==> src/rtl/audio_pkg.sv <==
// rtl/audio_pkg.sv - shared types and constants for the audio sample FIFO
//
// AUDIO_DATA_W : default sample width in bits
// fifo_state_t : playback state, PRIME (filling, output muted) or RUN (playing)
// UNDERRUN_MAX : saturation value of the underrun event counter
package audio_pkg;

    localparam int AUDIO_DATA_W = 16;
    localparam int UNDERRUN_MAX = 255;

    typedef enum logic {
        PRIME = 1'b0,
        RUN   = 1'b1
    } fifo_state_t;

endpackage

==> src/rtl/sync_fifo.sv <==
// rtl/sync_fifo.sv - single-clock sample FIFO with registered read data
//
// Ports:
//   clk       : clock, rising edge
//   reset_n   : asynchronous active-low reset, empties the FIFO
//   push      : write push_data (ignored when full)
//   push_data : sample to store
//   pop       : advance read pointer and register the head into pop_data
//               (ignored when empty)
//   pop_data  : head sample captured by the most recent pop
//   level     : current entry count, 0..DEPTH
module sync_fifo #(
    parameter int DATA_W = 16,
    parameter int DEPTH  = 16
) (
    input  logic                     clk,
    input  logic                     reset_n,
    input  logic                     push,
    input  logic [DATA_W-1:0]        push_data,
    input  logic                     pop,
    output logic [DATA_W-1:0]        pop_data,
    output logic [$clog2(DEPTH):0]   level
);

    localparam int AW = $clog2(DEPTH);

    logic [DATA_W-1:0] mem [DEPTH];
    logic [AW-1:0]     wr_ptr;
    logic [AW-1:0]     rd_ptr;
    logic              do_push;
    logic              do_pop;

    // Guards keep level inside 0..DEPTH even if a caller misbehaves.
    assign do_push = push && (level != (AW + 1)'(DEPTH));
    assign do_pop  = pop && (level != '0);

    // Storage is not reset: stale contents are unreachable once pointers clear.
    always_ff @(posedge clk) begin
        if (do_push) begin
            mem[wr_ptr] <= push_data;
        end
    end

    // DEPTH is a power of two, so the pointers wrap by natural overflow.
    always_ff @(posedge clk or negedge reset_n) begin
        if (!reset_n) begin
            wr_ptr   <= '0;
            rd_ptr   <= '0;
            level    <= '0;
            pop_data <= '0;
        end else begin
            if (do_push) begin
                wr_ptr <= wr_ptr + 1'b1;
            end
            if (do_pop) begin
                rd_ptr   <= rd_ptr + 1'b1;
                pop_data <= mem[rd_ptr];
            end
            case ({do_push, do_pop})
                2'b10:   level <= level + 1'b1;
                2'b01:   level <= level - 1'b1;
                default: level <= level;
            endcase
        end
    end

endmodule

==> src/rtl/audio_sample_fifo.sv <==
// rtl/audio_sample_fifo.sv - sample FIFO feeding an I2S transmitter, paced by LRCK
//
// Optional feature macro: AUDIO_VOLUME_EN (adds vol_shift attenuation input)
//
// Ports:
//   AUD_XCK      : codec master clock, all logic on its rising edge
//   reset_n      : asynchronous active-low reset
//   vol_shift    : (AUDIO_VOLUME_EN only) arithmetic right shift applied to samples
//   in_data      : producer sample, two's complement
//   in_valid     : producer offers in_data
//   in_ready     : FIFO accepts a sample this cycle
//   AUD_LRCK     : frame clock from the I2S transmitter
//   audiodata    : sample presented to the transmitter
//   fifo_level   : current entry count
//   underrun_cnt : saturating count of underrun events
//   clr_underrun : synchronous clear of underrun_cnt
module audio_sample_fifo
    import audio_pkg::*;
#(
    parameter int DATA_W = AUDIO_DATA_W,
    parameter int DEPTH  = 16
) (
    input  logic                     AUD_XCK,
    input  logic                     reset_n,
`ifdef AUDIO_VOLUME_EN
    input  logic [2:0]               vol_shift,
`endif
    input  logic [DATA_W-1:0]        in_data,
    input  logic                     in_valid,
    output logic                     in_ready,
    input  logic                     AUD_LRCK,
    output logic [DATA_W-1:0]        audiodata,
    output logic [$clog2(DEPTH):0]   fifo_level,
    output logic [7:0]               underrun_cnt,
    input  logic                     clr_underrun
);

    localparam int LW = $clog2(DEPTH) + 1;

    fifo_state_t        state;
    logic               lrck_q;
    logic               lr_edge;
    logic               lr_rise;
    logic               ready_en;
    logic               load_q;
    logic               push;
    logic               pop;
    logic               start;
    logic               underrun_evt;
    logic [DATA_W-1:0]  pop_data;
    logic [DATA_W-1:0]  scaled;

    assign lr_edge = AUD_LRCK ^ lrck_q;
    assign lr_rise = AUD_LRCK && !lrck_q;

    // ready_en holds in_ready low throughout reset and for the release cycle.
    assign in_ready = ready_en && (fifo_level < LW'(DEPTH));
    assign push     = in_valid && in_ready;

    // The rising edge that ends priming also consumes the first sample, so
    // the left slot of that frame already carries real data.
    assign start        = (state == PRIME) && lr_rise && (fifo_level >= LW'(DEPTH / 2));
    assign pop          = start || ((state == RUN) && lr_edge && (fifo_level != '0));
    // Level is the pre-push count, so a push landing on the edge cannot bypass.
    assign underrun_evt = (state == RUN) && lr_edge && (fifo_level == '0);

`ifdef AUDIO_VOLUME_EN
    assign scaled = $signed(pop_data) >>> vol_shift;
`else
    assign scaled = pop_data;
`endif

    sync_fifo #(
        .DATA_W (DATA_W),
        .DEPTH  (DEPTH)
    ) u_fifo (
        .clk       (AUD_XCK),
        .reset_n   (reset_n),
        .push      (push),
        .push_data (in_data),
        .pop       (pop),
        .pop_data  (pop_data),
        .level     (fifo_level)
    );

    always_ff @(posedge AUD_XCK or negedge reset_n) begin
        if (!reset_n) begin
            state        <= PRIME;
            lrck_q       <= 1'b0;
            ready_en     <= 1'b0;
            load_q       <= 1'b0;
            audiodata    <= '0;
            underrun_cnt <= '0;
        end else begin
            lrck_q   <= AUD_LRCK;
            ready_en <= 1'b1;
            // pop_data becomes valid the cycle after the pop; load it then.
            load_q   <= pop;

            case (state)
                PRIME: if (start)        state <= RUN;
                RUN:   if (underrun_evt) state <= PRIME;
                default:                 state <= PRIME;
            endcase

            if (underrun_evt) begin
                audiodata <= '0;
            end else if (load_q) begin
                audiodata <= scaled;
            end

            if (clr_underrun) begin
                underrun_cnt <= '0;
            end else if (underrun_evt && (underrun_cnt != 8'(UNDERRUN_MAX))) begin
                underrun_cnt <= underrun_cnt + 1'b1;
            end
        end
    end

endmodule

==> config.mk <==
export PLATFORM = asap7
export DESIGN_NAME = audio_sample_fifo
export DESIGN_NICKNAME = d
export VERILOG_FILES = /design/src/rtl/audio_pkg.sv /design/src/rtl/sync_fifo.sv /design/src/rtl/audio_sample_fifo.sv
export SDC_FILE = /design/constraint.sdc
export NUM_CORES = 1
export LEC_CHECK = 0
export ABC_AREA = 1
export BUFFER_PORTS_ARGS = -buffer_cell BUFx2_ASAP7_75t_R
export CAP_MARGIN = 20
export CORE_ASPECT_RATIO = 0.75
export CORE_MARGIN = 1
export CORE_UTILIZATION = 50
export CORNER = BC
export DETAILED_ROUTE_END_ITERATION = 10
export PLACE_DENSITY = 0.65
export SLEW_MARGIN = 20
export SYNTH_ARGS = -nofsm -noshare
export SYNTH_HDL_FRONTEND = slang
export SYNTH_SLANG_ARGS = --single-unit
==> constraint.sdc <==
# times in ps, capacitances in fF
create_clock -name AUD_XCK -period 360 [get_ports AUD_XCK]
set_clock_uncertainty 5 [all_clocks]
set_input_delay 18 -clock AUD_XCK [delete_from_list [all_inputs] [get_ports AUD_XCK]]
set_output_delay 18 -clock AUD_XCK [all_outputs]
set_load 1 [all_outputs]
## Word-level counts from Yosys, hierarchy flattened

Memories as Yosys holds them, arrays and structs flattened. A register that Yosys moved wholly into a read port is not among the register bits.
Cells that the tools add are included.
Widths: inputs -> output; s select.

| operators by class | value |
|---|---|
| reductions and logical operators | 19 |
| muxes and demuxes | 10 |
| order comparisons | 2 |
| bitwise logic cells | 2 |
| add/subtract/negate cells | 5 |
| eq/ne operators | 4 |

Operators by type and width:

| operator | count |
|---|---|
| $mux 16 | 2 |
| $mux 8 | 2 |
| $logic_and 1x1->1 | 11 |
| $pmux 5 s2 | 1 |
| $add 4x1->4 const B | 2 |
| $add 8x1->8 const B | 1 |
| $ne 8x8->1 const B | 1 |
| $reduce_bool 2->1 | 3 |
| $add 5x1->5 const B | 1 |
| $ge 5x4->1 const B | 1 |
| $logic_not 5->1 | 1 |
| $lt 5x5->1 const B | 1 |
| $ne 5x5->1 const B | 1 |
| $reduce_bool 5->1 | 1 |
| $sub 5x1->5 const B | 1 |
| $mux 1 | 4 |
| $eq 2x1->1 const B | 1 |
| $eq 2x2->1 const B | 1 |
| $logic_not 1->1 | 2 |
| $pmux 1 s2 | 1 |
| $logic_or 1x1->1 | 1 |
| $not 1->1 | 1 |
| $xor 1x1->1 | 1 |

| storage, ports and cells | value |
|---|---|
| word-level logic and storage cells | 52 |
| bits in registers | 41 |
| memories kept | 1 |
| memory bits (writable) | 256 |
| output and inout port bits | 30 |

Memory list:

| name | depth | bits a word | rd ports | clocked after memory_dff | write ports | RTL line | text |
|---|---|---|---|---|---|---|---|
| u_fifo.mem | 16 | 16 | 1 | 1 | 1 | sync_fifo.sv:27 | `logic [DATA_W-1:0] mem [DEPTH];` |

## Logic depth before layout (Yosys ltp)

Gate-level depths: netlist (run 1).

| depth | value |
|---|---|
| depth in word-level cells | 8 |
| depth in mapped cells | 13 |

## Cells and area by module

A second synthesis (run 1) with hierarchy kept.

| unflattened totals | value |
|---|---|
| cell total of the unflattened synthesis | 2,150 |
| area total of the unflattened synthesis | 264.292 um^2 |

Modules (own cells, without submodules):

| module | area an instance (um^2) | cells each | instances |
|---|---|---|---|
| sync_fifo | 241.314 | 1,977 | 1 |
| audio_sample_fifo | 22.978 | 173 | 1 |

## Worst setup path after synthesis (run 1)

OpenSTA, ideal clock, no wires.

| timing path | value |
|---|---|
| path kind | flip-flop to flip-flop |
| start | register u_fifo.level[4] |
| end | register u_fifo.level[3] |
| arrival | 269.3 ps |
| buffers on the path | 1 |
| path slack | 71.0 ps |
| required time | 340.3 ps |
| setup time | 14.7 ps |
| stages on the path, launching flop included | 14 |
| cell sequence | DFFASRHQNx1 > NAND2x1 > NOR2x1 > NAND2x1 > AOI21x1 > BUFx3 > NOR2x1 > FAx1 > INVx1 > FAx1 > INVx1 > NAND2x1 > NAND2x1 > XOR2x2 |

| between the ends | value |
|---|---|
| cells in the longest elaborated chain, start to end | 6 |

Ends and longest elaborated chain:

| item | RTL line | text |
|---|---|---|
| start: declaration | sync_fifo.sv:22 | `output logic [$clog2(DEPTH):0] level` |
| start signal: assignment | sync_fifo.sv:60 | `2'b10: level <= level + 1'b1;` |
| start signal: assignment | sync_fifo.sv:61 | `2'b01: level <= level - 1'b1;` |
| start signal: assignment | sync_fifo.sv:62 | `default: level <= level;` |
| $ge 5x4->1 (tied with other cells) | audio_sample_fifo.sv:62 | `assign start = (state == PRIME) && lr_rise && (fifo_level >= LW'(DEPTH / 2));` |
| $logic_and 1x1->1 (on tied branches) | audio_sample_fifo.sv:62, audio_sample_fifo.sv:57, audio_sample_fifo.sv:63 |  |
| $logic_or 1x1->1 or $logic_and 1x1->1 (tied branches) | audio_sample_fifo.sv:63, audio_sample_fifo.sv:58 |  |
| $logic_and 1x1->1 (on tied branches) | sync_fifo.sv:35, sync_fifo.sv:34 |  |
| $eq 2x1->1 or $eq 2x2->1 (tied branches) | sync_fifo.sv:59 | `case ({do_push, do_pop})` |
| $pmux 5 s2 or $reduce_bool 2->1 (tied branches) | -- |  |

Parallel ways exist; a longest one is shown, timed or not.
A chain may end at the register's enable or synchronous reset.

## Worst setup path in the final report (run 1)

Ends and elaborated chain as after synthesis.

==> results of run 1 <==
## metal layers
metal / global-route usage / vias to the layer above
M7: 0 / -
M6: 0 / 0
M5: 0.0137 / 0
M4: 0.0214 / 68
M3: 0.202 / 705
M2: 0.292 / 8155
M1: - / 5460
## stage by stage
step | cell area, um2 | total power, W | hold slack (ps) | setup slack, ps
floorplan | 222 | 0.00542 | -3.90 | 71.0
global placement | 221 | 0.00577 | 18.3 | 82.3
detailed placement | 221 | 0.00579 | 18.2 | 78.7
CTS | 233 | 0.00674 | 0.341 | 73.7
global route | 233 | 0.00695 | 0.745 | 63.3
finish | 233 | 0.00675 | 2.23 | 73.4
## synth_stat cells
cell type    number
AND2x2            5
AND3x1           18
AND3x4            4
AO21x1          169
AO21x2            3
AOI211x1          2
AOI21x1          93
AOI221x1          3
AOI22x1           7
BUFx2            80
BUFx3            26
BUFx4f            3
BUFx6f            8
DFFASRHQNx1      57
DFFHQNx1        256
FAx1              2
INVx1           129
INVx2             4
INVx3             1
INVx5             2
NAND2x1         266
NAND2x2          19
NAND3x1          14
NOR2x1          146
NOR2x2            2
OA21x2          277
OAI21x1          30
OAI22x1           3
OR3x1             6
TIEHIx1           1
XOR2x1            1
XOR2x2           10
## critical path, stage by stage (launching register included)
cell and delay (ps):
DFFASRHQNx1 60, NAND2x1 28, NOR2x1 12, NAND2x1 15
AOI21x1 12, NOR2x1 21, FAx1 23, INVx1 18
FAx1 21, INVx1 12, NAND2x1 8, NAND2x1 11
XOR2x2 24
## layout make-up
class                   instances  area (um2)  share of cell area
multi-input cells            1080         107               0.459
clock buffers                  25        6.15              0.0264
tie cells                      58        2.54              0.0109
well taps                     132        3.85              0.0165
inverters                     136        6.18              0.0265
flip-flops and latches        313        96.3               0.413
clock inverters                 5       0.583             0.00250
repair buffers                131        10.3              0.0443
## kinds of logic after synthesis
family          Yosys count
xor+xnor                 11
simple gates            480
flops                   313
buf+inv                 253
compound gates          587
other cells               1
fa+ha+maj                 2
## flip-flops by register name, indices dropped and copies added (netlist names)
signal	cells
lrck_q	1
load_q	1
u_fifo.mem	256
u_fifo.level	5
state	1
underrun_cnt	8
u_fifo.pop_data	16
audiodata	16
u_fifo.rd_ptr	4
u_fifo.wr_ptr	4
ready_en	1
## power by group through the flow
stage	clock, W	combinational (W)	sequential [W]
after floorplan	0	0.00271	0.00271
after global placement	0	0.00303	0.00274
after detailed placement	0	0.00305	0.00274
after CTS	0.000967	0.00308	0.00269
after global routing	0.00100	0.00323	0.00272
final	0.000961	0.00310	0.00269
## worst paths after layout
path / cells after the start / endpoint
setup / recovery: 12 / u_fifo.level[3]$_DFFE_PN0P_
hold / removal: 5 / u_fifo.mem[7][14]$_DFFE_PP_
setup reg to reg: 12 / u_fifo.level[3]$_DFFE_PN0P_
hold reg to reg: 1 / underrun_cnt[5]$_DFFE_PN0P_
max in group asynchronous: 4 / underrun_cnt[6]$_DFFE_PN0P_
min in group asynchronous: 3 / audiodata[10]$_DFFE_PN0P_
==> qor.txt, run 1 <==
initial core utilization - 0.509
M3 Wirelength - 2130 um
First-pass DRT Iterations - 4
Final Hold Viols - 0
Area Overhead vs Synth - 6.30%
share of post-route cells with drive strength above 1 - 0.280
syn_area_per_cell - 0.133 um2
Fin Setup TNS - 0 ps
placed cells - 1786
kind of end point of the critical path - flop
fin nets - 1760
clk buf depth - 3
CTS sink cnt - 313
Worst-Margin Slew - 198 ps
DP Wirelength - 2720 um
Sw Ratio - 0.360
drt total wl - 4740 um
Max Cap Viol - 0
vias in the first global route - 12313
compound-cell area share of the yosys netlist - 0.274
cell taking the most area after synthesis - DFFHQNx1
number of diodes - 0
XOR/XNOR share of the synthesized area - 0.00812
Setup CP Type - flop to flop
final period utilization - 0.796
flop2flop setup slack - 73 ps
CTS root buffer - BUFx8
WL M2 - 2060 um
Cell variety after synth - 32
commonest cells after routing, fill and taps aside - 277 x OA21x2, 266 x NAND2x1, 256 x DFFHQNx1
CTS tree - built
RSZ-0062 raised after global routing - false
status - finished, final reports clean
Pins Over Slew Limit - 0
Synth Instances - 1647
R2R Path Start - u_fifo.level[4]$_DFFE_PN0P_
GP Congestion - 0.566
WP data required - 405 ps
Gate power share - 0.459
filler cell count - 2240
post-synthesis simple-gate area fraction - 0.204
worst skew pair latency - 70 ps
P per Cell Area - 29000 nW/um2
Clk pin slew, worst setup/hold paths - 17 ps
IO buf count - 50
top sig layer - M5
commonest non-fill, non-tap cell in the layout - OA21x2
total CTS buffers - 17
DIE HEIGHT - 20.1 um
vias per cell - 7.65
Remaining DRCs - 0
M4 WL - 475 um
Setup Viol. Count Final - 0
Yosys warning count - 1
Vias - 14388
main combinational cell family by area after synthesis - compound AO/OA/AOI/OAI gates
maximum VDD drop - 0.00833 V
Slew headroom - 0.382
HP Start - in_data[14]
cell-internal power - 0.00432 W
#FFs+latches synth - 313
core area - 430 um2
crit path max fanout - 3
io pins - 51
Core Util, Final - 0.541
final std cells w/o fill - 1880
global-route wire length before repair - 7080 um
GRT overflow - 0
CP Launch Point - u_fifo.level[4]$_DFFE_PN0P_
post-synthesis adder-cell area fraction - 0.00186
All-Layer GR Usage - 0.108
hold_buf cts - 64
Clock Power Share - 0.142
Leak - 136 nW
postcts setup bufs - 0
drt wl/cell - 2.52 um
Final ANT Viol Nets - 0
post-cts resize count - 0
Worst Hold Class - input port to flop
Netlist Area Pre-Place - 219 um2
Initial DRC Count - 202
largest net degree at the start of global routing - 83
Die W - 26.2 um
sequential power share - 0.398
H-tree level count - 1
Tmin final - 287 ps
Achievable Freq - 3.49 GHz
worst path arrival time - 332 ps
P_sw - 0.00243 W
row count - 66
Die Footprint - 527 um2
Synth top area share - 0.341
synth top area cells - DFFHQNx1 34%, OA21x2 13%, NAND2x1 11%
sequential area share after synthesis - 0.439
Setup crit start kind - flop
Power figures use the tool's default switching activity.
==> run 2, diff against run 1 <==
clock period = 293 ps   (was 360 ps; I/O delays follow)
==> run 2 against run 1 <==
The flow now finishes with violations (hold timing). Fmax grew 1.7%. Clock power grew 22%. Hold slack got worse by 2.5 ps. Combinational power grew 24%. First-iteration DRC count increased by 31%. Critical path type unchanged. Highest routed layer unchanged.
==> qor.txt, run 2 (same netlist as run 1, synthesis figures left out) <==
status - complete, but fails checks
failing checks - hold timing
CTS tree - built
total CTS buffers - 17
row count - 66
Worst-Margin Slew - 134 ps
global-route wire length before repair - 7200 um
filler cell count - 2226
Remaining DRCs - 0
core area - 430 um2
Max Cap Viol - 0
Seq. cell area - 96.3 um2
flop2flop setup slack - 11 ps
CTS root buffer - BUFx8
GRT overflow - 0
DIE HEIGHT - 20.1 um
WP data required - 339 ps
share of post-route cells with drive strength above 1 - 0.292
R2R Path Start - u_fifo.level[4]$_DFFE_PN0P_
Leak - 143 nW
IO buf count - 50
maximum VDD drop - 0.0156 V
Clk pin slew, worst setup/hold paths - 20 ps
Tmin final - 282 ps
initial core utilization - 0.509
post-cts resize count - 0
commonest cells after routing, fill and taps aside - 277 x OA21x2, 266 x NAND2x1, 256 x DFFHQNx1
CP Launch Point - u_fifo.level[4]$_DFFE_PN0P_
RSZ-0062 raised after global routing - false
final period utilization - 0.962
Final Hold Viols - 2
Worst Hold Class - input port to flop
fin nets - 1792
worst path arrival time - 328 ps
footprint of the multi-input gates - 107 um2
DP Wirelength - 2890 um
kind of end point of the critical path - flop
GP Congestion - 0.589
vias per cell - 7.62
Slew headroom - 0.582
Worst setup endpoint - u_fifo.level[3]$_DFFE_PN0P_
largest net degree at the start of global routing - 98
drt total wl - 4770 um
First-pass DRT Iterations - 3
Setup crit start kind - flop
drt wl/cell - 2.49 um
P per Cell Area - 35200 nW/um2
Pins Over Slew Limit - 0
Achievable Freq - 3.55 GHz
Biggest register - u_fifo.mem
Area Overhead vs Synth - 7.93%
Hold WS - -0.244 ps
io pins - 51
Setup Viol. Count Final - 0
Die Footprint - 527 um2
vias in the first global route - 12549
CTS sink cnt - 313
reg2reg path depth - 13
Vias - 14557
DP Worst Slack - 13.4 ps
Final ANT Viol Nets - 0
Setup CP Type - flop to flop
clk buf depth - 3
max reg flops - 256
commonest non-fill, non-tap cell in the layout - OA21x2
Fin Setup TNS - 0 ps
reg-to-reg endpoint - u_fifo.level[3]$_DFFE_PN0P_
All-Layer GR Usage - 0.109
largest registers - u_fifo.mem x256, audiodata x16, u_fifo.pop_data x16
H-tree level count - 1
Die W - 26.2 um
worst skew pair latency - 69 ps
Initial DRC Count - 265
crit path max fanout - 6
Final Worst Setup Slack - 11.2 ps
number of diodes - 0
[run 2: cell count changes in the layout (fill, tap and decap cells not counted), sizes merged]
| cell | change |
|---|---|
| BUF | +33 |
| INV | -2 |
[run 2: stage by stage]
| stage | instances | total power, W | utilization | cell area [um2] |
|---|---|---|---|---|
| global route | 1911 | 0.00858 | 0.550 | 236 |
| global placement | 1815 | 0.00713 | 0.523 | 225 |
| finish | 1911 | 0.00831 | 0.550 | 236 |
| CTS | 1909 | 0.00831 | 0.549 | 236 |
| floorplan | 1704 | 0.00666 | - | 222 |
| detailed placement | 1815 | 0.00715 | 0.523 | 225 |
[run 2: how the worst min path moves through the flow]
stage / startpoint / to / slack [ps] / cells after the start
finish: in_data[14] / u_fifo.mem[3][14]$_DFFE_PP_ / -0.2 / 5
global route: in_data[3] / u_fifo.mem[2][3]$_DFFE_PP_ / 2 / 6
CTS: in_data[3] / u_fifo.mem[2][3]$_DFFE_PP_ / 0.5 / 6
detailed placement: AUD_LRCK / lrck_q$_DFF_PN0_ / 15 / 1
global placement: AUD_LRCK / lrck_q$_DFF_PN0_ / 15 / 1
floorplan: reset_n / audiodata[0]$_DFFE_PN0P_ / -7 / 0
[run 2: cell type report]
class,instances,share of cell area
clock buffers,26,0.0269
clock inverters,3,0.000925
inverters,136,0.0261
multi-input cells,1080,0.453
flip-flops and latches,313,0.407
well taps,132,0.0163
tie cells,58,0.0107
repair buffers,163,0.0594
[run 2: routing by layer]
| metal | track usage | wire [um] | up-vias |
|---|---|---|---|
| M1 | - | - | 5523 |
| M2 | 0.305 | 2100 | 8187 |
| M3 | 0.191 | 2030 | 782 |
| M4 | 0.0290 | 556 | 65 |
| M5 | 0.0118 | 76 | 0 |
| M6 | 0 | 0 | 0 |
| M7 | 0 | 0 | - |
[run 2: timing repair]
| item | 4_1_cts | 5_1_grt |
|---|---|---|
| setup buffers | 0 | 2 |
| endpoints found under the setup margin | 0 | 1 |
| hold endpoints to repair | 301 | 0 |
| hold buffers | 65 | 0 |
[run 2: worst max-delay path: stages, from the launching register on]
cell,delay [ps]
DFFASRHQNx1,50
BUFx3,19
INVx5,7
NOR2x2,10
NAND2x2,14
INVx5,11
NOR2x1,21
FAx1,26
INVx1,16
FAx1,25
INVx1,12
NAND2x1,12
NAND2x1,8
XOR2x2,24
[run 2: power breakdown]
part / internal [W] / switching [W] / total, W
combinational: 0.00187 / 0.00196 / 0.00383
clock: 0.000603 / 0.000565 / 0.00117
sequential: 0.00286 / 0.000456 / 0.00332
